Note: the PDK is modified. The flow below ran on IHP SG13G2 with a modified .lib file, in which the cells' delays, pin capacitances and power were randomly rescaled. The results are therefore not those of the original IHP SG13G2. The other PDK files (.lef, .gds, wire RC) are unchanged.

[config.mk]
export PLATFORM = ihp-sg13g2
export DESIGN_NAME = mips_multicycle_core_flat
export DESIGN_NICKNAME = d
export VERILOG_FILES = /design/src/rtl/mips_mc_pkg.sv /design/src/rtl/mips_multicycle_core_if.sv /design/src/rtl/mips_mc_regfile.sv /design/src/rtl/mips_multicycle_core.sv /design/src/flat_wrapper.sv
export SDC_FILE = /design/constraint.sdc
export NUM_CORES = 2
export LEC_CHECK = 0
export BUFFER_PORTS_ARGS = -buffer_cell sg13g2_buf_1
export CAP_MARGIN = 20
export CORE_MARGIN = 24
export CORE_UTILIZATION = 64
export CTS_BUF_LIST = sg13g2_buf_4 sg13g2_buf_8
export CTS_CLUSTER_DIAMETER = 80
export DETAILED_ROUTE_END_ITERATION = 10
export HOLD_SLACK_MARGIN = 0.1
export LIB_FILES = /design/modified/sg13g2_stdcell_typ_1p20V_25C.lib
export PLACE_DENSITY = 0.88
export SYNTH_ARGS = -nofsm -noshare
export SYNTH_HDL_FRONTEND = slang
export SYNTH_SLANG_ARGS = --single-unit
[constraint.sdc]
create_clock -name clk -period 2.95 [get_ports clk]
set_clock_uncertainty 0.2 [all_clocks]
set_input_delay 0.59 -clock clk [delete_from_list [all_inputs] [get_ports clk]]
set_output_delay 0.59 -clock clk [all_outputs]
set_load 0.01 [all_outputs]
[src/rtl/mips_mc_pkg.sv]
// Shared types for the multicycle MIPS core: FSM state encoding, opcode/funct
// constants and the small ALU used by the EXEC state.
package mips_mc_pkg;

   typedef enum logic [3:0] {
      ST_FETCH  = 4'd0,
      ST_DECODE = 4'd1,
      ST_MEMADR = 4'd2,
      ST_MEMRD  = 4'd3,
      ST_MEMWB  = 4'd4,
      ST_MEMWR  = 4'd5,
      ST_EXEC   = 4'd6,
      ST_ALUWB  = 4'd7,
      ST_BRANCH = 4'd8,
      ST_ADDIEX = 4'd9,
      ST_ADDIWB = 4'd10,
      ST_JUMP   = 4'd11,
      ST_TRAP   = 4'd12
   } state_t;

   localparam logic [5:0] OP_RTYPE = 6'h00;
   localparam logic [5:0] OP_J     = 6'h02;
   localparam logic [5:0] OP_BEQ   = 6'h04;
   localparam logic [5:0] OP_BNE   = 6'h05;
   localparam logic [5:0] OP_ADDI  = 6'h08;
   localparam logic [5:0] OP_LW    = 6'h23;
   localparam logic [5:0] OP_SW    = 6'h2B;

   localparam logic [5:0] FN_ADD = 6'h20;
   localparam logic [5:0] FN_SUB = 6'h22;
   localparam logic [5:0] FN_AND = 6'h24;
   localparam logic [5:0] FN_OR  = 6'h25;
   localparam logic [5:0] FN_SLT = 6'h2A;

   typedef enum logic [2:0] {
      ALU_ADD = 3'd0,
      ALU_SUB = 3'd1,
      ALU_AND = 3'd2,
      ALU_OR  = 3'd3,
      ALU_SLT = 3'd4
   } alu_op_t;

   function automatic logic funct_legal(input logic [5:0] funct);
      return funct inside {FN_ADD, FN_SUB, FN_AND, FN_OR, FN_SLT};
   endfunction

   function automatic alu_op_t funct_to_alu(input logic [5:0] funct);
      alu_op_t op;
      case (funct)
         FN_SUB:  op = ALU_SUB;
         FN_AND:  op = ALU_AND;
         FN_OR:   op = ALU_OR;
         FN_SLT:  op = ALU_SLT;
         default: op = ALU_ADD;
      endcase
      return op;
   endfunction

   function automatic logic [31:0] alu_eval(input alu_op_t op, input logic [31:0] a,
                                            input logic [31:0] b);
      logic [31:0] r;
      case (op)
         ALU_SUB: r = a - b;
         ALU_AND: r = a & b;
         ALU_OR:  r = a | b;
         ALU_SLT: r = {31'b0, ($signed(a) < $signed(b))};
         default: r = a + b;
      endcase
      return r;
   endfunction

endpackage

[src/rtl/mips_multicycle_core_if.sv]
// Unified instruction/data memory port: one request at a time, completed by ready.
interface mips_multicycle_core_if;
   logic        mem_req;
   logic        mem_we;
   logic [31:0] mem_addr;
   logic [31:0] mem_wdata;
   logic [31:0] mem_rdata;
   logic        mem_ready;

   modport master (output mem_req, mem_we, mem_addr, mem_wdata,
                   input  mem_rdata, mem_ready);
   modport slave  (input  mem_req, mem_we, mem_addr, mem_wdata,
                   output mem_rdata, mem_ready);
endinterface

[src/rtl/mips_mc_regfile.sv]
// Register file: two combinational read ports, one synchronous write port,
// register 0 reads as zero and ignores writes.
module mips_mc_regfile #(
   parameter int NREGS_LOG2 = 5
)(
   input  logic                  clk,
   input  logic                  reset,
   input  logic [NREGS_LOG2-1:0] ra1_i,
   input  logic [NREGS_LOG2-1:0] ra2_i,
   output logic [31:0]           rd1_o,
   output logic [31:0]           rd2_o,
   input  logic                  we_i,
   input  logic [NREGS_LOG2-1:0] wa_i,
   input  logic [31:0]           wd_i
);
   localparam int NREGS = 1 << NREGS_LOG2;

   logic [31:0] regs_q [NREGS];

   always_ff @(posedge clk) begin
      if (reset) begin
         for (int i = 0; i < NREGS; i++) begin
            regs_q[i] <= '0;
         end
      end else if (we_i && (wa_i != '0)) begin
         regs_q[wa_i] <= wd_i;
      end
   end

   assign rd1_o = (ra1_i == '0) ? 32'h0 : regs_q[ra1_i];
   assign rd2_o = (ra2_i == '0) ? 32'h0 : regs_q[ra2_i];

endmodule

[src/rtl/mips_multicycle_core.sv]
// Multicycle MIPS core (add/sub/and/or/slt, addi, lw, sw, beq, j) with a GPIO store
// register; defining MIPS_MC_BNE_EN adds bne, otherwise opcode 0x05 traps.
module mips_multicycle_core
   import mips_mc_pkg::*;
#(
   parameter logic [31:0] RESET_PC   = 32'h0040_0000,
   parameter int          GPIO_WIDTH = 8,
   parameter logic [31:0] GPIO_ADDR  = 32'h1001_0024,
   parameter int          NREGS_LOG2 = 5
)(
   input  logic                   clk,
   input  logic                   reset,
   mips_multicycle_core_if.master mem,
   output logic [GPIO_WIDTH-1:0]  gpio_o,
   output logic [3:0]             state_o,
   output logic                   trap_o,
   output logic [31:0]            result_o
);

   state_t state_q, state_d;
   logic [31:0] pc_q, pc_d, ir_q, ir_d, mdr_q, mdr_d;
   logic [31:0] a_q, a_d, b_q, b_d, alu_q, alu_d;
   logic [GPIO_WIDTH-1:0] gpio_q, gpio_d;
   logic trap_q, trap_d;

   logic [5:0]  opcode, funct;
   logic [31:0] imm_sext;
   logic [NREGS_LOG2-1:0] rs_idx, rt_idx, rd_idx;
   logic [31:0] rf_rd1, rf_rd2, rf_wd;
   logic [NREGS_LOG2-1:0] rf_wa;
   logic rf_we, gpio_hit, branch_taken;
   logic req_c, we_c;
   logic [31:0] addr_c;
   alu_op_t alu_op;

   assign opcode   = ir_q[31:26];
   assign funct    = ir_q[5:0];
   assign imm_sext = {{16{ir_q[15]}}, ir_q[15:0]};
   assign rs_idx   = ir_q[21 +: NREGS_LOG2];
   assign rt_idx   = ir_q[16 +: NREGS_LOG2];
   assign rd_idx   = ir_q[11 +: NREGS_LOG2];
   assign alu_op   = funct_to_alu(funct);
   assign gpio_hit = (alu_q == GPIO_ADDR);

`ifdef MIPS_MC_BNE_EN
   assign branch_taken = (opcode == OP_BNE) ? (a_q != b_q) : (a_q == b_q);
`else
   assign branch_taken = (a_q == b_q);
`endif

   mips_mc_regfile #(.NREGS_LOG2(NREGS_LOG2)) u_regfile (
      .clk   (clk),
      .reset (reset),
      .ra1_i (rs_idx),
      .ra2_i (rt_idx),
      .rd1_o (rf_rd1),
      .rd2_o (rf_rd2),
      .we_i  (rf_we),
      .wa_i  (rf_wa),
      .wd_i  (rf_wd)
   );

   always_ff @(posedge clk) begin
      if (reset) state_q <= ST_FETCH;
      else       state_q <= state_d;
   end

   always_comb begin
      state_d = state_q;
      case (state_q)
         ST_FETCH:  if (mem.mem_ready) state_d = ST_DECODE;
         ST_DECODE: begin
            case (opcode)
               OP_RTYPE:     state_d = ST_EXEC;
               OP_LW, OP_SW: state_d = ST_MEMADR;
               OP_BEQ:       state_d = ST_BRANCH;
`ifdef MIPS_MC_BNE_EN
               OP_BNE:       state_d = ST_BRANCH;
`endif
               OP_ADDI:      state_d = ST_ADDIEX;
               OP_J:         state_d = ST_JUMP;
               default:      state_d = ST_TRAP;
            endcase
         end
         ST_MEMADR: state_d = (opcode == OP_LW) ? ST_MEMRD : ST_MEMWR;
         ST_MEMRD:  if (mem.mem_ready) state_d = ST_MEMWB;
         ST_MEMWR:  if (gpio_hit || mem.mem_ready) state_d = ST_FETCH;
         ST_EXEC:   state_d = funct_legal(funct) ? ST_ALUWB : ST_TRAP;
         ST_ADDIEX: state_d = ST_ADDIWB;
         ST_MEMWB, ST_ALUWB, ST_ADDIWB, ST_BRANCH, ST_JUMP: state_d = ST_FETCH;
         ST_TRAP:   state_d = ST_TRAP;
         default:   state_d = ST_FETCH;
      endcase
   end

   always_comb begin
      req_c  = 1'b0;
      we_c   = 1'b0;
      addr_c = pc_q;
      rf_we  = 1'b0;
      rf_wa  = rt_idx;
      rf_wd  = alu_q;
      case (state_q)
         ST_FETCH: req_c = 1'b1;
         ST_MEMRD: begin
            req_c  = 1'b1;
            addr_c = alu_q;
         end
         ST_MEMWR: begin
            addr_c = alu_q;
            // A GPIO hit is absorbed locally and never reaches the bus.
            req_c  = !gpio_hit;
            we_c   = !gpio_hit;
         end
         ST_MEMWB: begin
            rf_we = 1'b1;
            rf_wd = mdr_q;
         end
         ST_ALUWB: begin
            rf_we = 1'b1;
            rf_wa = rd_idx;
         end
         ST_ADDIWB: rf_we = 1'b1;
         default: ;
      endcase
   end

   assign mem.mem_req   = req_c & ~reset;
   assign mem.mem_we    = we_c & ~reset;
   assign mem.mem_addr  = addr_c;
   assign mem.mem_wdata = b_q;

   always_comb begin
      pc_d   = pc_q;
      ir_d   = ir_q;
      mdr_d  = mdr_q;
      a_d    = a_q;
      b_d    = b_q;
      alu_d  = alu_q;
      gpio_d = gpio_q;
      trap_d = trap_q;
      case (state_q)
         ST_FETCH: begin
            if (mem.mem_ready) begin
               ir_d = mem.mem_rdata;
               pc_d = pc_q + 32'd4;
            end
         end
         ST_DECODE: begin
            a_d   = rf_rd1;
            b_d   = rf_rd2;
            alu_d = pc_q + {imm_sext[29:0], 2'b00};
         end
         ST_MEMADR, ST_ADDIEX: alu_d = a_q + imm_sext;
         ST_MEMRD: if (mem.mem_ready) mdr_d = mem.mem_rdata;
         ST_MEMWR: if (gpio_hit) gpio_d = b_q[GPIO_WIDTH-1:0];
         ST_EXEC:   alu_d = alu_eval(alu_op, a_q, b_q);
         ST_BRANCH: if (branch_taken) pc_d = alu_q;
         ST_JUMP:   pc_d = {pc_q[31:28], ir_q[25:0], 2'b00};
         ST_TRAP:   trap_d = 1'b1;
         default: ;
      endcase
   end

   always_ff @(posedge clk) begin
      if (reset) begin
         pc_q   <= RESET_PC;
         ir_q   <= '0;
         mdr_q  <= '0;
         a_q    <= '0;
         b_q    <= '0;
         alu_q  <= '0;
         gpio_q <= '0;
         trap_q <= 1'b0;
      end else begin
         pc_q   <= pc_d;
         ir_q   <= ir_d;
         mdr_q  <= mdr_d;
         a_q    <= a_d;
         b_q    <= b_d;
         alu_q  <= alu_d;
         gpio_q <= gpio_d;
         trap_q <= trap_d;
      end
   end

   assign gpio_o   = gpio_q;
   assign state_o  = state_q;
   assign trap_o   = trap_q;
   assign result_o = alu_q;

endmodule

[src/flat_wrapper.sv]
// flat-port wrapper written by rule: the top's interface ports become plain ports
module mips_multicycle_core_flat import mips_mc_pkg::*;
#(
   parameter logic [31:0] RESET_PC   = 32'h0040_0000,
   parameter int          GPIO_WIDTH = 8,
   parameter logic [31:0] GPIO_ADDR  = 32'h1001_0024,
   parameter int          NREGS_LOG2 = 5
)
  (clk, reset, gpio_o, state_o, trap_o, result_o, mem_mem_req, mem_mem_we, mem_mem_addr, mem_mem_wdata, mem_mem_rdata, mem_mem_ready);
  mips_multicycle_core_if mem_i ();
  input  logic clk;
  input  logic reset;
  output logic [GPIO_WIDTH-1:0] gpio_o;
  output logic [3:0] state_o;
  output logic trap_o;
  output logic [31:0] result_o;
  output wire logic [$bits(mem_i.mem_req)-1:0] mem_mem_req;
  output wire logic [$bits(mem_i.mem_we)-1:0] mem_mem_we;
  output wire logic [$bits(mem_i.mem_addr)-1:0] mem_mem_addr;
  output wire logic [$bits(mem_i.mem_wdata)-1:0] mem_mem_wdata;
  input wire logic [$bits(mem_i.mem_rdata)-1:0] mem_mem_rdata;
  input wire logic [$bits(mem_i.mem_ready)-1:0] mem_mem_ready;
  assign mem_mem_req = mem_i.mem_req;
  assign mem_mem_we = mem_i.mem_we;
  assign mem_mem_addr = mem_i.mem_addr;
  assign mem_mem_wdata = mem_i.mem_wdata;
  assign mem_i.mem_rdata = mem_mem_rdata;
  assign mem_i.mem_ready = mem_mem_ready;
  mips_multicycle_core #(.RESET_PC(RESET_PC), .GPIO_WIDTH(GPIO_WIDTH), .GPIO_ADDR(GPIO_ADDR), .NREGS_LOG2(NREGS_LOG2)) u_core (.clk(clk), .reset(reset), .mem(mem_i), .gpio_o(gpio_o), .state_o(state_o), .trap_o(trap_o), .result_o(result_o));
endmodule
[ihp-sg13g2_excerpts/config.mk]
# Some lines of ihp-sg13g2/config.mk
# A value set with ?= is a default, which the design's own settings replace.
export DONT_USE_CELLS += \
sg13g2_lgcp_1 \
sg13g2_sighold \
sg13g2_slgcp_1 \
sg13g2_dfrbp_2
export CORE_MARGIN ?= 17.5
export PLACE_DENSITY ?= 0.65
export MIN_ROUTING_LAYER    ?= Metal2
export MAX_ROUTING_LAYER    ?= Metal5
[ihp-sg13g2_excerpts/tech.lef]
# Some lines of ihp-sg13g2/lef/sg13g2_tech.lef
LAYER Metal2
  TYPE ROUTING ;
  DIRECTION VERTICAL ;
  PITCH 0.48 ;
  WIDTH 0.20 ;
END Metal2
LAYER Metal3
  TYPE ROUTING ;
  DIRECTION HORIZONTAL ;
  PITCH 0.42 ;
  WIDTH 0.20 ;
END Metal3
LAYER Metal4
  TYPE ROUTING ;
  DIRECTION VERTICAL ;
  PITCH 0.48 ;
  WIDTH 0.20 ;
END Metal4
LAYER Metal5
  TYPE ROUTING ;
  DIRECTION HORIZONTAL ;
  PITCH 0.42 ;
  WIDTH 0.20 ;
END Metal5
# Some lines of ihp-sg13g2/lef/sg13g2_stdcell.lef
SITE CoreSite
  CLASS CORE ;
  SIZE 0.48 BY 3.78 ;
END CoreSite
[ihp-sg13g2_excerpts/setRC.tcl]
# Some lines of ihp-sg13g2/setRC.tcl
# kohm/um and pF/um, for estimates until the routed wires are extracted.
set_layer_rc -layer Metal2 -resistance 2.53519E-03 -capacitance 1.69121E-04
set_layer_rc -layer Metal3 -resistance 1.54329E-03 -capacitance 1.82832E-04
set_layer_rc -layer Metal4 -resistance 6.31424E-04 -capacitance 1.66454E-04
set_layer_rc -layer Metal5 -resistance 6.84051E-04 -capacitance 8.57431E-05
set_wire_rc -signal -resistance 2.07259E-03 -capacitance 1.73072E-04
set_wire_rc -clock -resistance 2.48603E-03 -capacitance 1.44812E-04
[ihp-sg13g2_excerpts/modified/cells.lib]
/* modified .lib: these are not the original PDK's values */
/* An excerpt, not the whole library; the values are the modified ones that the flow read. It holds,
   for a selection of cell families, the type with the most instances after synthesis. Some cells of
   the worst setup path after synthesis are included. Some of that path's arcs have their delay
   table, with only the index points near the path's slews and loads. Where several tables fit an
   arc's edges, the slowest sets its delay; tables that set no delay on this path are left out. The
   other tables are samples, cut to their first index points. Everything else is left out. */
/* /design/modified/sg13g2_stdcell_typ_1p20V_25C.lib (modified) */
library (sg13g2_stdcell_typ_1p20V_25C) {
  delay_model : table_lookup;
  capacitive_load_unit (1,pf);
  leakage_power_unit : "1pW";
  time_unit : "1ns";
  voltage_unit : "1V";
  input_threshold_pct_fall : 50;
  input_threshold_pct_rise : 50;
  nom_voltage : 1.2;
  output_threshold_pct_fall : 50;
  output_threshold_pct_rise : 50;
  slew_lower_threshold_pct_fall : 20;
  slew_lower_threshold_pct_rise : 20;
  slew_upper_threshold_pct_fall : 80;
  slew_upper_threshold_pct_rise : 80;
  power_lut_template (POWER_7x7ds1) {
    variable_1 : input_transition_time;
    variable_2 : total_output_net_capacitance;
  }
  lu_table_template (TIMING_DELAY_7x7ds1) {
    variable_1 : input_net_transition;
    variable_2 : total_output_net_capacitance;
  }
  power_lut_template (passive_POWER_7x1ds1) {
    variable_1 : input_transition_time;
  }
  cell (sg13g2_a21oi_1) {
    area : 9.072;
    cell_leakage_power : 259.863;
    pin (Y) {
      direction : "output";
      function : "!((A1*A2)+B1)";
    }
    pin (A1) {
      direction : "input";
      capacitance : 0.00271253;
      rise_capacitance : 0.00268733;
      fall_capacitance : 0.00273773;
    }
    pin (A2) {
      direction : "input";
      capacitance : 0.00274454;
      rise_capacitance : 0.00278624;
      fall_capacitance : 0.00270284;
    }
    pin (B1) {
      direction : "input";
      capacitance : 0.00259046;
      rise_capacitance : 0.00265392;
      fall_capacitance : 0.00252701;
    }
  }
  cell (sg13g2_a22oi_1) {
    area : 10.8486;
    pin (Y) {
      direction : "output";
      function : "!((A1*A2)+(B1*B2))";
      timing () {
        related_pin : "B2";
        timing_sense : negative_unate;
        timing_type : combinational;
        when : "(A1 * !A2)";
        cell_fall (TIMING_DELAY_7x7ds1) {
          index_1 ("0.0186, 0.0966, 0.174");
          index_2 ("0.001, 0.0234, 0.039");
          values ( \
            "0.0283742, 0.105377, 0.15788", \
            "0.0490772, 0.139744, 0.192815", \
            "0.0608266, 0.169352, 0.225785" \
          );
        }
      }
    }
    pin (A1) {
      direction : "input";
      capacitance : 0.00279325;
      rise_capacitance : 0.00277251;
      fall_capacitance : 0.00281399;
    }
    pin (A2) {
      direction : "input";
      capacitance : 0.00278612;
      rise_capacitance : 0.00283235;
      fall_capacitance : 0.0027399;
    }
    pin (B1) {
      direction : "input";
      capacitance : 0.00273408;
      rise_capacitance : 0.00285754;
      fall_capacitance : 0.00261063;
    }
    pin (B2) {
      direction : "input";
      capacitance : 0.00271385;
      rise_capacitance : 0.00277091;
      fall_capacitance : 0.0026568;
    }
  }
  cell (sg13g2_and2_1) {
    area : 9.072;
    cell_leakage_power : 238.065;
    pin (X) {
      direction : "output";
      function : "(A*B)";
    }
    pin (A) {
      direction : "input";
      capacitance : 0.00302565;
      rise_capacitance : 0.0030278;
      fall_capacitance : 0.00302348;
    }
    pin (B) {
      direction : "input";
      capacitance : 0.00301798;
      rise_capacitance : 0.0030815;
      fall_capacitance : 0.00295446;
    }
  }
  cell (sg13g2_and4_1) {
    area : 14.5152;
    pin (X) {
      direction : "output";
      function : "(A*B*C*D)";
      timing () {
        related_pin : "D";
        timing_sense : positive_unate;
        timing_type : combinational;
        cell_rise (TIMING_DELAY_7x7ds1) {
          index_1 ("0.0186, 0.0966, 0.174");
          index_2 ("0.001, 0.0234");
          values ( \
            "0.159223, 0.253667", \
            "0.191086, 0.285967", \
            "0.214488, 0.310561" \
          );
        }
      }
    }
    pin (A) {
      direction : "input";
      capacitance : 0.00282003;
      rise_capacitance : 0.00280412;
      fall_capacitance : 0.00283594;
    }
    pin (B) {
      direction : "input";
      capacitance : 0.00296999;
      rise_capacitance : 0.00301101;
      fall_capacitance : 0.00292896;
    }
    pin (C) {
      direction : "input";
      capacitance : 0.00296452;
      rise_capacitance : 0.00301661;
      fall_capacitance : 0.00291242;
    }
    pin (D) {
      direction : "input";
      capacitance : 0.00297399;
      rise_capacitance : 0.00303732;
      fall_capacitance : 0.00291064;
    }
  }
  cell (sg13g2_buf_1) {
    area : 7.2576;
    cell_leakage_power : 200.777;
    pin (X) {
      direction : "output";
      function : "A";
    }
    pin (A) {
      direction : "input";
      capacitance : 0.00248973;
      rise_capacitance : 0.002522;
      fall_capacitance : 0.00245746;
    }
  }
  cell (sg13g2_buf_2) {
    area : 9.072;
    pin (X) {
      direction : "output";
      function : "A";
      timing () {
        related_pin : "A";
        timing_sense : positive_unate;
        timing_type : combinational;
        cell_rise (TIMING_DELAY_7x7ds1) {
          index_1 ("0.0186, 0.0966");
          index_2 ("0.001, 0.0468");
          values ( \
            "0.0695247, 0.15649", \
            "0.11595, 0.204257" \
          );
        }
      }
    }
    pin (A) {
      direction : "input";
      capacitance : 0.00288119;
      rise_capacitance : 0.0029293;
      fall_capacitance : 0.00283307;
    }
  }
  cell (sg13g2_dfrbpq_1) {
    area : 48.9888;
    cell_leakage_power : 617.724;
    pin (Q) {
      direction : "output";
      function : "IQ";
      timing () {
        related_pin : "CLK";
        timing_sense : non_unate;
        timing_type : rising_edge;
        cell_rise (TIMING_DELAY_7x7ds1) {
          index_1 ("0.0186, 0.0966");
          index_2 ("0.001, 0.0234, 0.039");
          values ( \
            "0.15006, 0.212694, 0.254277", \
            "0.186128, 0.249314, 0.291009" \
          );
        }
      }
    }
    pin (CLK) {
      direction : "input";
      capacitance : 0.00271429;
      rise_capacitance : 0.00290996;
      fall_capacitance : 0.002486;
      internal_power () {
        rise_power (passive_POWER_7x1ds1) {
          index_1 ("0.0186, 0.0966, 0.174");
          values ( \
            "0.00839557, 0.00810198, 0.00812204" \
          );
        }
      }
    }
    pin (D) {
      direction : "input";
      capacitance : 0.00139123;
      rise_capacitance : 0.00138134;
      fall_capacitance : 0.00140113;
    }
    pin (RESET_B) {
      direction : "input";
      capacitance : 0.00498493;
      rise_capacitance : 0.00499466;
      fall_capacitance : 0.00497681;
    }
    ff (IQ,IQN) {
      clear : "RESET_B'";
      clocked_on : "CLK";
      next_state : "D";
    }
  }
  cell (sg13g2_inv_1) {
    area : 5.4432;
    cell_leakage_power : 129.787;
    pin (Y) {
      direction : "output";
      function : "!(A)";
      timing () {
        related_pin : "A";
        timing_sense : negative_unate;
        timing_type : combinational;
        cell_rise (TIMING_DELAY_7x7ds1) {
          index_1 ("0.0186, 0.0966, 0.174");
          index_2 ("0.001, 0.0234, 0.039");
          values ( \
            "0.0275567, 0.113762, 0.171704", \
            "0.0533768, 0.170688, 0.230938", \
            "0.0662755, 0.21578, 0.283058" \
          );
        }
      }
    }
    pin (A) {
      direction : "input";
      capacitance : 0.00326889;
      rise_capacitance : 0.00332789;
      fall_capacitance : 0.00320991;
    }
  }
  cell (sg13g2_mux2_1) {
    area : 18.144;
    pin (X) {
      direction : "output";
      function : "(!S*A0)+(S*A1)";
      timing () {
        related_pin : "A1";
        timing_sense : positive_unate;
        timing_type : combinational;
        cell_fall (TIMING_DELAY_7x7ds1) {
          index_1 ("0.0186, 0.0966");
          index_2 ("0.001, 0.0234");
          values ( \
            "0.102813, 0.182074", \
            "0.136396, 0.216703" \
          );
        }
      }
    }
    pin (A0) {
      direction : "input";
      capacitance : 0.0030308;
      rise_capacitance : 0.00307708;
      fall_capacitance : 0.00298451;
    }
    pin (A1) {
      direction : "input";
      capacitance : 0.00314422;
      rise_capacitance : 0.00319032;
      fall_capacitance : 0.00309813;
    }
    pin (S) {
      direction : "input";
      capacitance : 0.00550484;
      rise_capacitance : 0.00555528;
      fall_capacitance : 0.00545439;
    }
  }
  cell (sg13g2_mux4_1) {
    area : 38.1024;
    cell_leakage_power : 655.615;
    pin (X) {
      direction : "output";
      function : "(A0*(!S0*!S1))+(A1*(S0*!S1))+(A2*(!S0*S1))+(A3*(S0*S1))";
      internal_power () {
        related_pin : "S1";
        rise_power (POWER_7x7ds1) {
          index_1 ("0.0186, 0.0966, 0.174");
          index_2 ("0.001, 0.0234, 0.039");
          values ( \
            "0.00535426, 0.00556968, 0.00560259", \
            "0.00556551, 0.00582643, 0.00584357", \
            "0.00576131, 0.00595866, 0.0060105" \
          );
        }
      }
    }
    pin (A0) {
      direction : "input";
      capacitance : 0.00303282;
      rise_capacitance : 0.00308021;
      fall_capacitance : 0.00298542;
    }
    pin (A1) {
      direction : "input";
      capacitance : 0.00300812;
      rise_capacitance : 0.0030526;
      fall_capacitance : 0.00296364;
    }
    pin (A2) {
      direction : "input";
      capacitance : 0.00303134;
      rise_capacitance : 0.00307685;
      fall_capacitance : 0.00298584;
    }
    pin (A3) {
      direction : "input";
      capacitance : 0.00309866;
      rise_capacitance : 0.0031429;
      fall_capacitance : 0.00305442;
    }
    pin (S0) {
      direction : "input";
      capacitance : 0.00899117;
      rise_capacitance : 0.0107154;
      fall_capacitance : 0.00726692;
    }
    pin (S1) {
      direction : "input";
      capacitance : 0.00546967;
      rise_capacitance : 0.0055299;
      fall_capacitance : 0.00540945;
    }
  }
  cell (sg13g2_nand2_1) {
    area : 7.2576;
    pin (Y) {
      direction : "output";
      function : "!(A*B)";
      timing () {
        related_pin : "B";
        timing_sense : negative_unate;
        timing_type : combinational;
        cell_fall (TIMING_DELAY_7x7ds1) {
          index_1 ("0.0186, 0.0966, 0.174");
          index_2 ("0.001, 0.0234, 0.039");
          values ( \
            "0.0280487, 0.10254, 0.153487", \
            "0.0477555, 0.132048, 0.183622", \
            "0.059177, 0.157087, 0.211202" \
          );
        }
      }
    }
    pin (A) {
      direction : "input";
      capacitance : 0.00291479;
      rise_capacitance : 0.00295692;
      fall_capacitance : 0.00287266;
    }
    pin (B) {
      direction : "input";
      capacitance : 0.0030079;
      rise_capacitance : 0.00312699;
      fall_capacitance : 0.0028888;
    }
  }
  cell (sg13g2_nand3_1) {
    area : 9.072;
    cell_leakage_power : 193.55;
    pin (Y) {
      direction : "output";
      function : "!(A*B*C)";
    }
    pin (A) {
      direction : "input";
      capacitance : 0.00290857;
      rise_capacitance : 0.0029449;
      fall_capacitance : 0.00287224;
    }
    pin (B) {
      direction : "input";
      capacitance : 0.00303958;
      rise_capacitance : 0.00314606;
      fall_capacitance : 0.00293311;
    }
    pin (C) {
      direction : "input";
      capacitance : 0.00300896;
      rise_capacitance : 0.00313125;
      fall_capacitance : 0.00288667;
    }
  }
  cell (sg13g2_nor2_1) {
    area : 7.2576;
    cell_leakage_power : 149.262;
    pin (Y) {
      direction : "output";
      function : "!(A+B)";
      timing () {
        related_pin : "B";
        timing_sense : negative_unate;
        timing_type : combinational;
        cell_rise (TIMING_DELAY_7x7ds1) {
          index_1 ("0.0186, 0.0966");
          index_2 ("0.001, 0.0234");
          values ( \
            "0.0464312, 0.219928", \
            "0.076397, 0.266176" \
          );
        }
      }
    }
    pin (A) {
      direction : "input";
      capacitance : 0.00383126;
      rise_capacitance : 0.00379535;
      fall_capacitance : 0.00386717;
    }
    pin (B) {
      direction : "input";
      capacitance : 0.00367802;
      rise_capacitance : 0.00377089;
      fall_capacitance : 0.00358513;
    }
  }
  cell (sg13g2_o21ai_1) {
    area : 9.072;
    cell_leakage_power : 306.469;
    pin (Y) {
      direction : "output";
      function : "!((A1+A2)*B1)";
      timing () {
        related_pin : "A1";
        timing_sense : negative_unate;
        timing_type : combinational;
        cell_rise (TIMING_DELAY_7x7ds1) {
          index_1 ("0.0186, 0.0966, 0.174");
          index_2 ("0.001, 0.0234");
          values ( \
            "0.0888992, 0.297424", \
            "0.126813, 0.340523", \
            "0.151466, 0.377407" \
          );
        }
      }
      internal_power () {
        related_pin : "B1";
        rise_power (POWER_7x7ds1) {
          index_1 ("0.0186, 0.0966, 0.174");
          index_2 ("0.001, 0.0234");
          values ( \
            "0.00131187, 0.00170969", \
            "0.00119306, 0.00152686", \
            "0.00130792, 0.0014148" \
          );
        }
      }
    }
    pin (A1) {
      direction : "input";
      capacitance : 0.00387728;
      rise_capacitance : 0.00398381;
      fall_capacitance : 0.00377076;
    }
    pin (A2) {
      direction : "input";
      capacitance : 0.00384169;
      rise_capacitance : 0.00405667;
      fall_capacitance : 0.00362671;
    }
    pin (B1) {
      direction : "input";
      capacitance : 0.00369107;
      rise_capacitance : 0.00379456;
      fall_capacitance : 0.00358759;
    }
  }
  cell (sg13g2_or2_1) {
    area : 9.072;
    cell_leakage_power : 174.64;
    pin (X) {
      direction : "output";
      function : "(A+B)";
      timing () {
        related_pin : "A";
        timing_sense : positive_unate;
        timing_type : combinational;
        cell_rise (TIMING_DELAY_7x7ds1) {
          index_1 ("0.0186, 0.0966");
          index_2 ("0.001, 0.0234");
          values ( \
            "0.0518574, 0.112554", \
            "0.086048, 0.147226" \
          );
        }
      }
    }
    pin (A) {
      direction : "input";
      capacitance : 0.00239469;
      rise_capacitance : 0.00238552;
      fall_capacitance : 0.00240384;
    }
    pin (B) {
      direction : "input";
      capacitance : 0.00222821;
      rise_capacitance : 0.00227849;
      fall_capacitance : 0.00217791;
    }
  }
  cell (sg13g2_tiehi) {
    area : 7.2576;
    cell_leakage_power : 74.9053;
    pin (L_HI) {
      direction : "output";
      function : "1";
    }
  }
  cell (sg13g2_xnor2_1) {
    area : 14.5152;
    cell_leakage_power : 364.214;
    pin (Y) {
      direction : "output";
      function : "!(A^B)";
      timing () {
        related_pin : "B";
        timing_sense : non_unate;
        timing_type : combinational;
        cell_rise (TIMING_DELAY_7x7ds1) {
          index_1 ("0.0186, 0.0966, 0.174");
          index_2 ("0.001, 0.0234");
          values ( \
            "0.0395976, 0.151376", \
            "0.0633688, 0.181627", \
            "0.0782772, 0.210417" \
          );
        }
      }
    }
    pin (A) {
      direction : "input";
      capacitance : 0.00742076;
      rise_capacitance : 0.00746457;
      fall_capacitance : 0.00737695;
    }
    pin (B) {
      direction : "input";
      capacitance : 0.00671657;
      rise_capacitance : 0.00674469;
      fall_capacitance : 0.00668845;
    }
  }
}
(results with the modified .lib)
# ---- Word level (Yosys, flattened, before mapping)
# Memory sizes are Yosys's and may differ from the RTL's. A register that Yosys moved wholly into a read port is not among the register bits.
# Index checks and enable logic that the tools add are counted.
dict set report word_totals {
  output_inout_bits 111
  mem_count 1
  reg_bits 205
  elab_cells 112
  in_bits 35
  mem_bits_rw 1024
}
dict set report classes {
  n_eq_ne 32
  reduce_logical 24
  add_sub_neg 5
  mux 33
  bitwise_logic 6
  n_lt_le_gt_ge 1
}
# name depth width rd rd_ports_with_merged_regs write_ports line
set mem_list {}
lappend mem_list {u_core.u_regfile.regs_q 32 32 2 2 32 mips_mc_regfile.sv:18} ;# logic [31:0] regs_q [NREGS];
# op n
set ops {}
lappend ops {{$mux W32} 7}
lappend ops {{$pmux W32 S3} 2}
lappend ops {{$pmux W32 S4} 1}
lappend ops {{$add A32 B32 Y32} 3}
lappend ops {{$eq A6 B6 Y1 const B} 7}
lappend ops {{$add A32 B3 Y32 const B} 1}
lappend ops {{$and A32 B32 Y32} 1}
lappend ops {{$eq A32 B29 Y1 const B} 1}
lappend ops {{$eq A32 B32 Y1} 1}
lappend ops {{$lt A32 B32 Y1} 1}
lappend ops {{$or A32 B32 Y32} 1}
lappend ops {{$pmux W4 S8} 1}
lappend ops {{$reduce_or A32 Y1} 1}
lappend ops {{$sub A32 B32 Y32} 1}
lappend ops {{$mux W5} 6}
lappend ops {{$eq A4 B4 Y1 const B} 5}
lappend ops {{$pmux W4 S5} 1}
lappend ops {{$eq A4 B3 Y1 const B} 4}
lappend ops {{$mux W4} 4}
lappend ops {{$pmux W3 S4} 1}
lappend ops {{$logic_not A5 Y1} 2}
lappend ops {{$reduce_bool A5 Y1} 2}
lappend ops {{$eq A4 B2 Y1 const B} 2}
lappend ops {{$mux W1} 8}
lappend ops {{other kinds (25)} 37}

# ---- Longest topological paths before layout
dict set report depth {
  depth_word 9
  mapped_depth 20
  depth_no_buf 12
}

# ---- Modules after synthesis
# A second synthesis with hierarchy kept.
dict set report unflattened {
  hier_cells 8603
  area_unflattened_um2 146178.9
}
# mod area_each_um2 seq_area_each_um2 n_inst cells_per_inst
set modules_own_cells {}
lappend modules_own_cells {mips_mc_regfile 111671.1 48596.9 1 5871}
lappend modules_own_cells {mips_multicycle_core 34507.8 10042.7 1 2732}

# ---- Least setup slack after synthesis
# OpenSTA, ideal clock, no wires.
dict set report synth_timing {
  path_type {register to register}
  startpoint {reg u_core.pc_q[19]}
  endpoint {reg u_core.pc_q[31]}
  slack_ps 416
  path_stages_with_launch 21
  setup_time_ps 124
  arrival_ps 2210
  path_buffers 8
  t_required_ps 2626
  period_less_slack_ps 2534
  cell_sequence {dfrbpq_1 buf_4 and3_1 buf_2 and3_1 buf_4 and4_1 buf_2 and3_1 buf_2 and2_1 buf_2 and2_1 buf_2 and2_1 buf_2 nand2_1 xnor2_1 a22oi_1 mux2_1 nor2_1}
}
dict set report synth_between {
  elab_chain_cells 3
}
# item line
set synth_rtl {}
lappend synth_rtl {{start: declaration} mips_multicycle_core.sv:21} ;# logic [31:0] pc_q, pc_d, ir_q, ir_d, mdr_q, mdr_d;
lappend synth_rtl {{start signal: assignment} mips_multicycle_core.sv:176} ;# pc_q <= pc_d;
lappend synth_rtl {{$add A32 B3 Y32} mips_multicycle_core.sv:146} ;# pc_d = pc_q + 32'd4;
lappend synth_rtl {{$mux W32} mips_multicycle_core.sv:144} ;# if (mem.mem_ready) begin
lappend synth_rtl {{$pmux W32 S3} mips_multicycle_core.sv:142} ;# case (state_q)
# Every way passes these cells. The select of a mux whose other input is x is not followed.
# A chain may end at the register's enable or synchronous reset.

# ---- The excerpt's cells in the synthesized netlist
# cell n area_um2
set synth_cell_usage {}
lappend synth_cell_usage {o21ai_1 1260 11430.7}
lappend synth_cell_usage {dfrbpq_1 1207 59129.5}
lappend synth_cell_usage {nand3_1 1062 9634.5}
lappend synth_cell_usage {buf_1 628 4557.8}
lappend synth_cell_usage {mux4_1 566 21566.0}
lappend synth_cell_usage {nand2_1 346 2511.1}
lappend synth_cell_usage {buf_2 340 3084.5}
lappend synth_cell_usage {nor2_1 305 2213.6}
lappend synth_cell_usage {a21oi_1 288 2612.7}
lappend synth_cell_usage {a22oi_1 248 2690.5}
lappend synth_cell_usage {mux2_1 174 3157.1}
lappend synth_cell_usage {inv_1 158 860.0}
lappend synth_cell_usage {xnor2_1 104 1509.6}
lappend synth_cell_usage {and2_1 85 771.1}
lappend synth_cell_usage {or2_1 32 290.3}
lappend synth_cell_usage {and4_1 10 145.2}
lappend synth_cell_usage {tiehi 1 7.3}
lappend synth_cell_usage {{types not in the excerpt (26)} 615 7751.1}
lappend synth_cell_usage {{all cells} 7429 133922.4}

# ---- Worst setup path after synthesis, arc by arc
# OpenSTA, ideal clock, no wires.
dict set report synth_path_start {
  path_type {register to register}
  launch_clk_at_ns 0.0000
}
# cell arc edges input_transition_ns load_cap_pF cell_delay_ns t_out_ns
set synth_arcs {}
lappend synth_arcs {dfrbpq_1 {CLK -> Q} {rise -> rise} 0.0000 0.0042 0.1505 0.1505}
lappend synth_arcs {buf_4 {A -> X} {rise -> rise} 0.0284 0.0318 0.1257 0.2762}
lappend synth_arcs {and3_1 {B -> X} {rise -> rise} 0.0604 0.0029 0.1392 0.4154}
lappend synth_arcs {buf_2 {A -> X} {rise -> rise} 0.0375 0.0121 0.1020 0.5173}
lappend synth_arcs {and3_1 {C -> X} {rise -> rise} 0.0462 0.0042 0.1416 0.6589}
lappend synth_arcs {buf_4 {A -> X} {rise -> rise} 0.0436 0.0122 0.1159 0.7748}
lappend synth_arcs {and4_1 {D -> X} {rise -> rise} 0.0382 0.0029 0.1754 0.9501}
lappend synth_arcs {buf_2 {A -> X} {rise -> rise} 0.0454 0.0122 0.1070 1.0571}
lappend synth_arcs {and3_1 {C -> X} {rise -> rise} 0.0469 0.0029 0.1368 1.1939}
lappend synth_arcs {buf_2 {A -> X} {rise -> rise} 0.0404 0.0122 0.1039 1.2978}
lappend synth_arcs {and2_1 {A -> X} {rise -> rise} 0.0466 0.0029 0.0955 1.3934}
lappend synth_arcs {buf_2 {A -> X} {rise -> rise} 0.0309 0.0100 0.0940 1.4873}
lappend synth_arcs {and2_1 {B -> X} {rise -> rise} 0.0408 0.0029 0.0976 1.5849}
lappend synth_arcs {buf_2 {A -> X} {rise -> rise} 0.0324 0.0100 0.0949 1.6798}
lappend synth_arcs {and2_1 {B -> X} {rise -> rise} 0.0409 0.0029 0.0976 1.7774}
lappend synth_arcs {buf_2 {A -> X} {rise -> rise} 0.0321 0.0100 0.0948 1.8722}
lappend synth_arcs {nand2_1 {B -> Y} {rise -> fall} 0.0410 0.0067 0.0533 1.9255}
lappend synth_arcs {xnor2_1 {B -> Y} {fall -> rise} 0.0474 0.0028 0.0574 1.9830}
lappend synth_arcs {a22oi_1 {B2 -> Y} {rise -> fall} 0.0487 0.0031 0.0441 2.0270}
lappend synth_arcs {mux2_1 {A1 -> X} {fall -> fall} 0.0496 0.0036 0.1254 2.1524}
lappend synth_arcs {nor2_1 {B -> Y} {fall -> rise} 0.0402 0.0014 0.0578 2.2101}
dict set report synth_capture {
  arrival_ns 2.2101
  t_required_ns 2.6260
  slack_ns 0.4158
}

(results with the modified .lib)
==> results.toml <==
[logic_synthesis]
synth-main-ff-cell = "dfrbpq_1"
syn_area_um2 = 133900
yosys.area.top_type = "dfrbpq_1"
ys_ff_latch = 1207
yosys_warnings = 1
syn_area_per_cell_um2 = 18.03
ys_types = 43
yosysSeqAreaShare_pct = 44.15
synthCells = 7429
synth.area.top_cells = "dfrbpq_1, mux4_1, o21ai_1, nand3_1, buf_1"
yosys.area.top_type_share_pct = 44.15

[clock_network]
cts-root-buf = "buf_8"
clkLatencyLatePin_ns = 0.66
htree_levels = 5
cts_tree = "done"
path_clk_slew_ns = 0.04
cts_sinks = 1207
cts_buffer_depth = 4
numCtsBuffers = 203

[route]
wl_um = 452400
metal2_length_um = 172200
drtIter0Drc = 12055
top_layer_used = "Metal5"
metal3_length_um = 167800
first_pass_iters = 5
dr_wl_metal4_um = 106100
avgRoutedWirePerCell_um = 48.19
via_count = 79709
antenna_left = 0
via_per_inst = 8.491
drc = 0

[global_routing]
antenna_found_initial = 0
grt_overflow = 0
first_global_vias = 71982
track_usage_pct = 21.70
grt_pass1_wl_um = 633800
grt_max_degree = 17

[pwr]
ir_drop_mv = 7.883
power_leakage_nw = 6528
cellPowerDensity_nw_per_um2 = 256.9
power_mw = 39.91

[timing]
drv_fanout = 1
hold_viol_final = 0
max_slew_margin_pct = 72.44
setup_viol = 0
min_period_ns = 2.934
worst_pin_slew_ns = 0.6909
slew_viol_final = 0
timing.fmax_mhz = 340.8
min_period_over_period_pct = 99.47

[floorplan]
dieArea_um2 = 255500
io_pins = 146
die_h_um = 505.5
die_w_um = 505.5
rows = 120
core_um2 = 207500
taps = 0
initial_core_util_pct = 64.55

[final_layout]
final_cell_mix = "o21ai_1, tiehi, dfrbpq_1"
drive_gt1_share_pct = 9.310
fin_util_pct = 74.86
final_common_cell = "o21ai_1"
area_delta_synth_final_pct = 15.98
nNetsFinal = 9410
n_antenna_cell = 0

[placed_design]
place_hpwl_um = 302400
port_buffers = 145
gp_congestion = 0.6298

[setup_path]
arrival_ns = 3.23
worstPathRequired_ns = 3.25
critPathKind = "reg2reg"
worst-r2r-setup-slack_ns = 0.02
r2r-end = "u_core.u_regfile.regs_q[22][23]"
crit_path_max_fanout = 8
ff2ff_path_depth = 9
end_kind = "flip-flop"
r2r-start = "u_core.state_o[2]"
cp-start-kind = "flip-flop"

[run_status]
status = "finished, violations left"
violations = "max-fanout violations"

[job]
maxCapViolations = 0

[worst_hold_path]
hold_end = "u_core.u_regfile.regs_q[10][18]"
hold_path_startpoint = "u_core.u_regfile.regs_q[10][18]"
holdPathStages = 2
min_path_type = "reg2reg"
[registers in the layout, summed over array words and instances (netlist names), named ones only]
name and flops:
u_core.result_o 32, u_core.trap_o 1, u_core.gpio_o 8, u_core.state_o 4
u_core.mdr_q 32, u_core.mem.mem_wdata 32, u_core.u_regfile.regs_q 992, u_core.a_q 32
u_core.pc_q 32, u_core.ir_q 32
[kinds of logic after synthesis]
| group | Yosys count | share of synthesized area [%] |
|---|---|---|
| and+or+nand+nor | 2176 | 14.25 |
| DFF | 1207 | 44.15 |
| xor gates and xnor gates | 144 | 1.561 |
| other | 1 | 0.005419 |
| muxes | 740 | 18.46 |
| buffers and inverters | 1249 | 7.869 |
| AOI/OAI and AO/OA | 1912 | 13.70 |
[layer usage]
metal,vias to the layer above,track usage [%]
Metal4,701,10.95
Metal5,-,0.4294
Metal3,10576,28.85
Metal1,31438,-
Metal2,36994,49.64
[worst max-delay path by stage]
| stage | start | endpoint | slack (ns) | cells past startpoint |
|---|---|---|---|---|
| 2_1_floorplan | u_core.pc_q[19] | u_core.pc_q[31] | 0.42 | 20 |
| 3_3_place_gp | flip-flop | u_core.a_q[6] | -0.25 | 8 |
| 3_5_place_dp | flip-flop | u_core.a_q[6] | -0.25 | 8 |
| 4_1_cts | u_core.state_o[2] | mem_mem_addr[22] | 0.02 | 9 |
| 5_1_grt | u_core.result_o[5] | mem_mem_req | -0.08 | 8 |
| 6_report | u_core.state_o[2] | u_core.u_regfile.regs_q[22][23] | 0.02 | 9 |
[critical path: stages, from the launching register on]
cell and delay [ns]:
dfrbpq_2 0.24, inv_1 0.10, buf_1 0.18, nor2_1 0.15
buf_1 0.23, nand2_1 0.20, buf_1 0.27, a21oi_1 0.57
buf_1 0.42, o21ai_1 0.22
[layout make-up]
cell class / instances / area [um^2]
Clock inverter: 7 / 56.25
Inverter: 162 / 918.1
Fill cell: 7218 / 52160
Multi-Input combinational cell: 4972 / 64420
Clock buffer: 211 / 4977
Tie cell: 1207 / 8760
Timing Repair Buffer: 1622 / 17050
Sequential cell: 1207 / 59150
[report_power, final]
| group | switching, mW | internal, mW |
|---|---|---|
| Combinational | 6.88 | 5.60 |
| Clock | 4.84 | 4.91 |
| Sequential | 0.534 | 17.1 |
| Total | 12.3 | 27.6 |
[synthesized netlist by cell type, types with 75 or more instances]
cell type  number
a22oi_1       248
mux2_1        174
inv_1         158
xnor2_1       104
a21oi_1       288
mux4_1        566
buf_4          91
and2_1         85
nand3_1      1062
nor2_1        305
o21ai_1      1260
buf_1         628
a221oi_1       76
dfrbpq_1     1207
nand2_1       346
nand2b_1       81
buf_2         340
nor3_1         75
[what timing repair did]
action,4_1_cts,5_1_grt
pin swaps,5,21
hold buffers,46,0
setup buffers,4,26
endpoints found under the setup margin,153,366
gates resized for setup,25,63
hold endpoints to repair,75,0
[metrics by stage]
stage	hold slack (ns)	std cells	area [um^2]	setup TNS [ns]	worst slack, ns
2_1_floorplan	0.04979	8635	142700	0	0.4158
3_3_place_gp	0.05860	9094	148800	-1.490	-0.2527
3_5_place_dp	0.06608	9095	148900	-1.506	-0.2539
4_1_cts	0.1037	9363	154800	0	0.01533
5_1_grt	0.1152	9388	155300	-0.1633	-0.07967
6_report	0.1016	9388	155300	0	0.01556
Note: power is estimated with default switching activity, not from simulation.
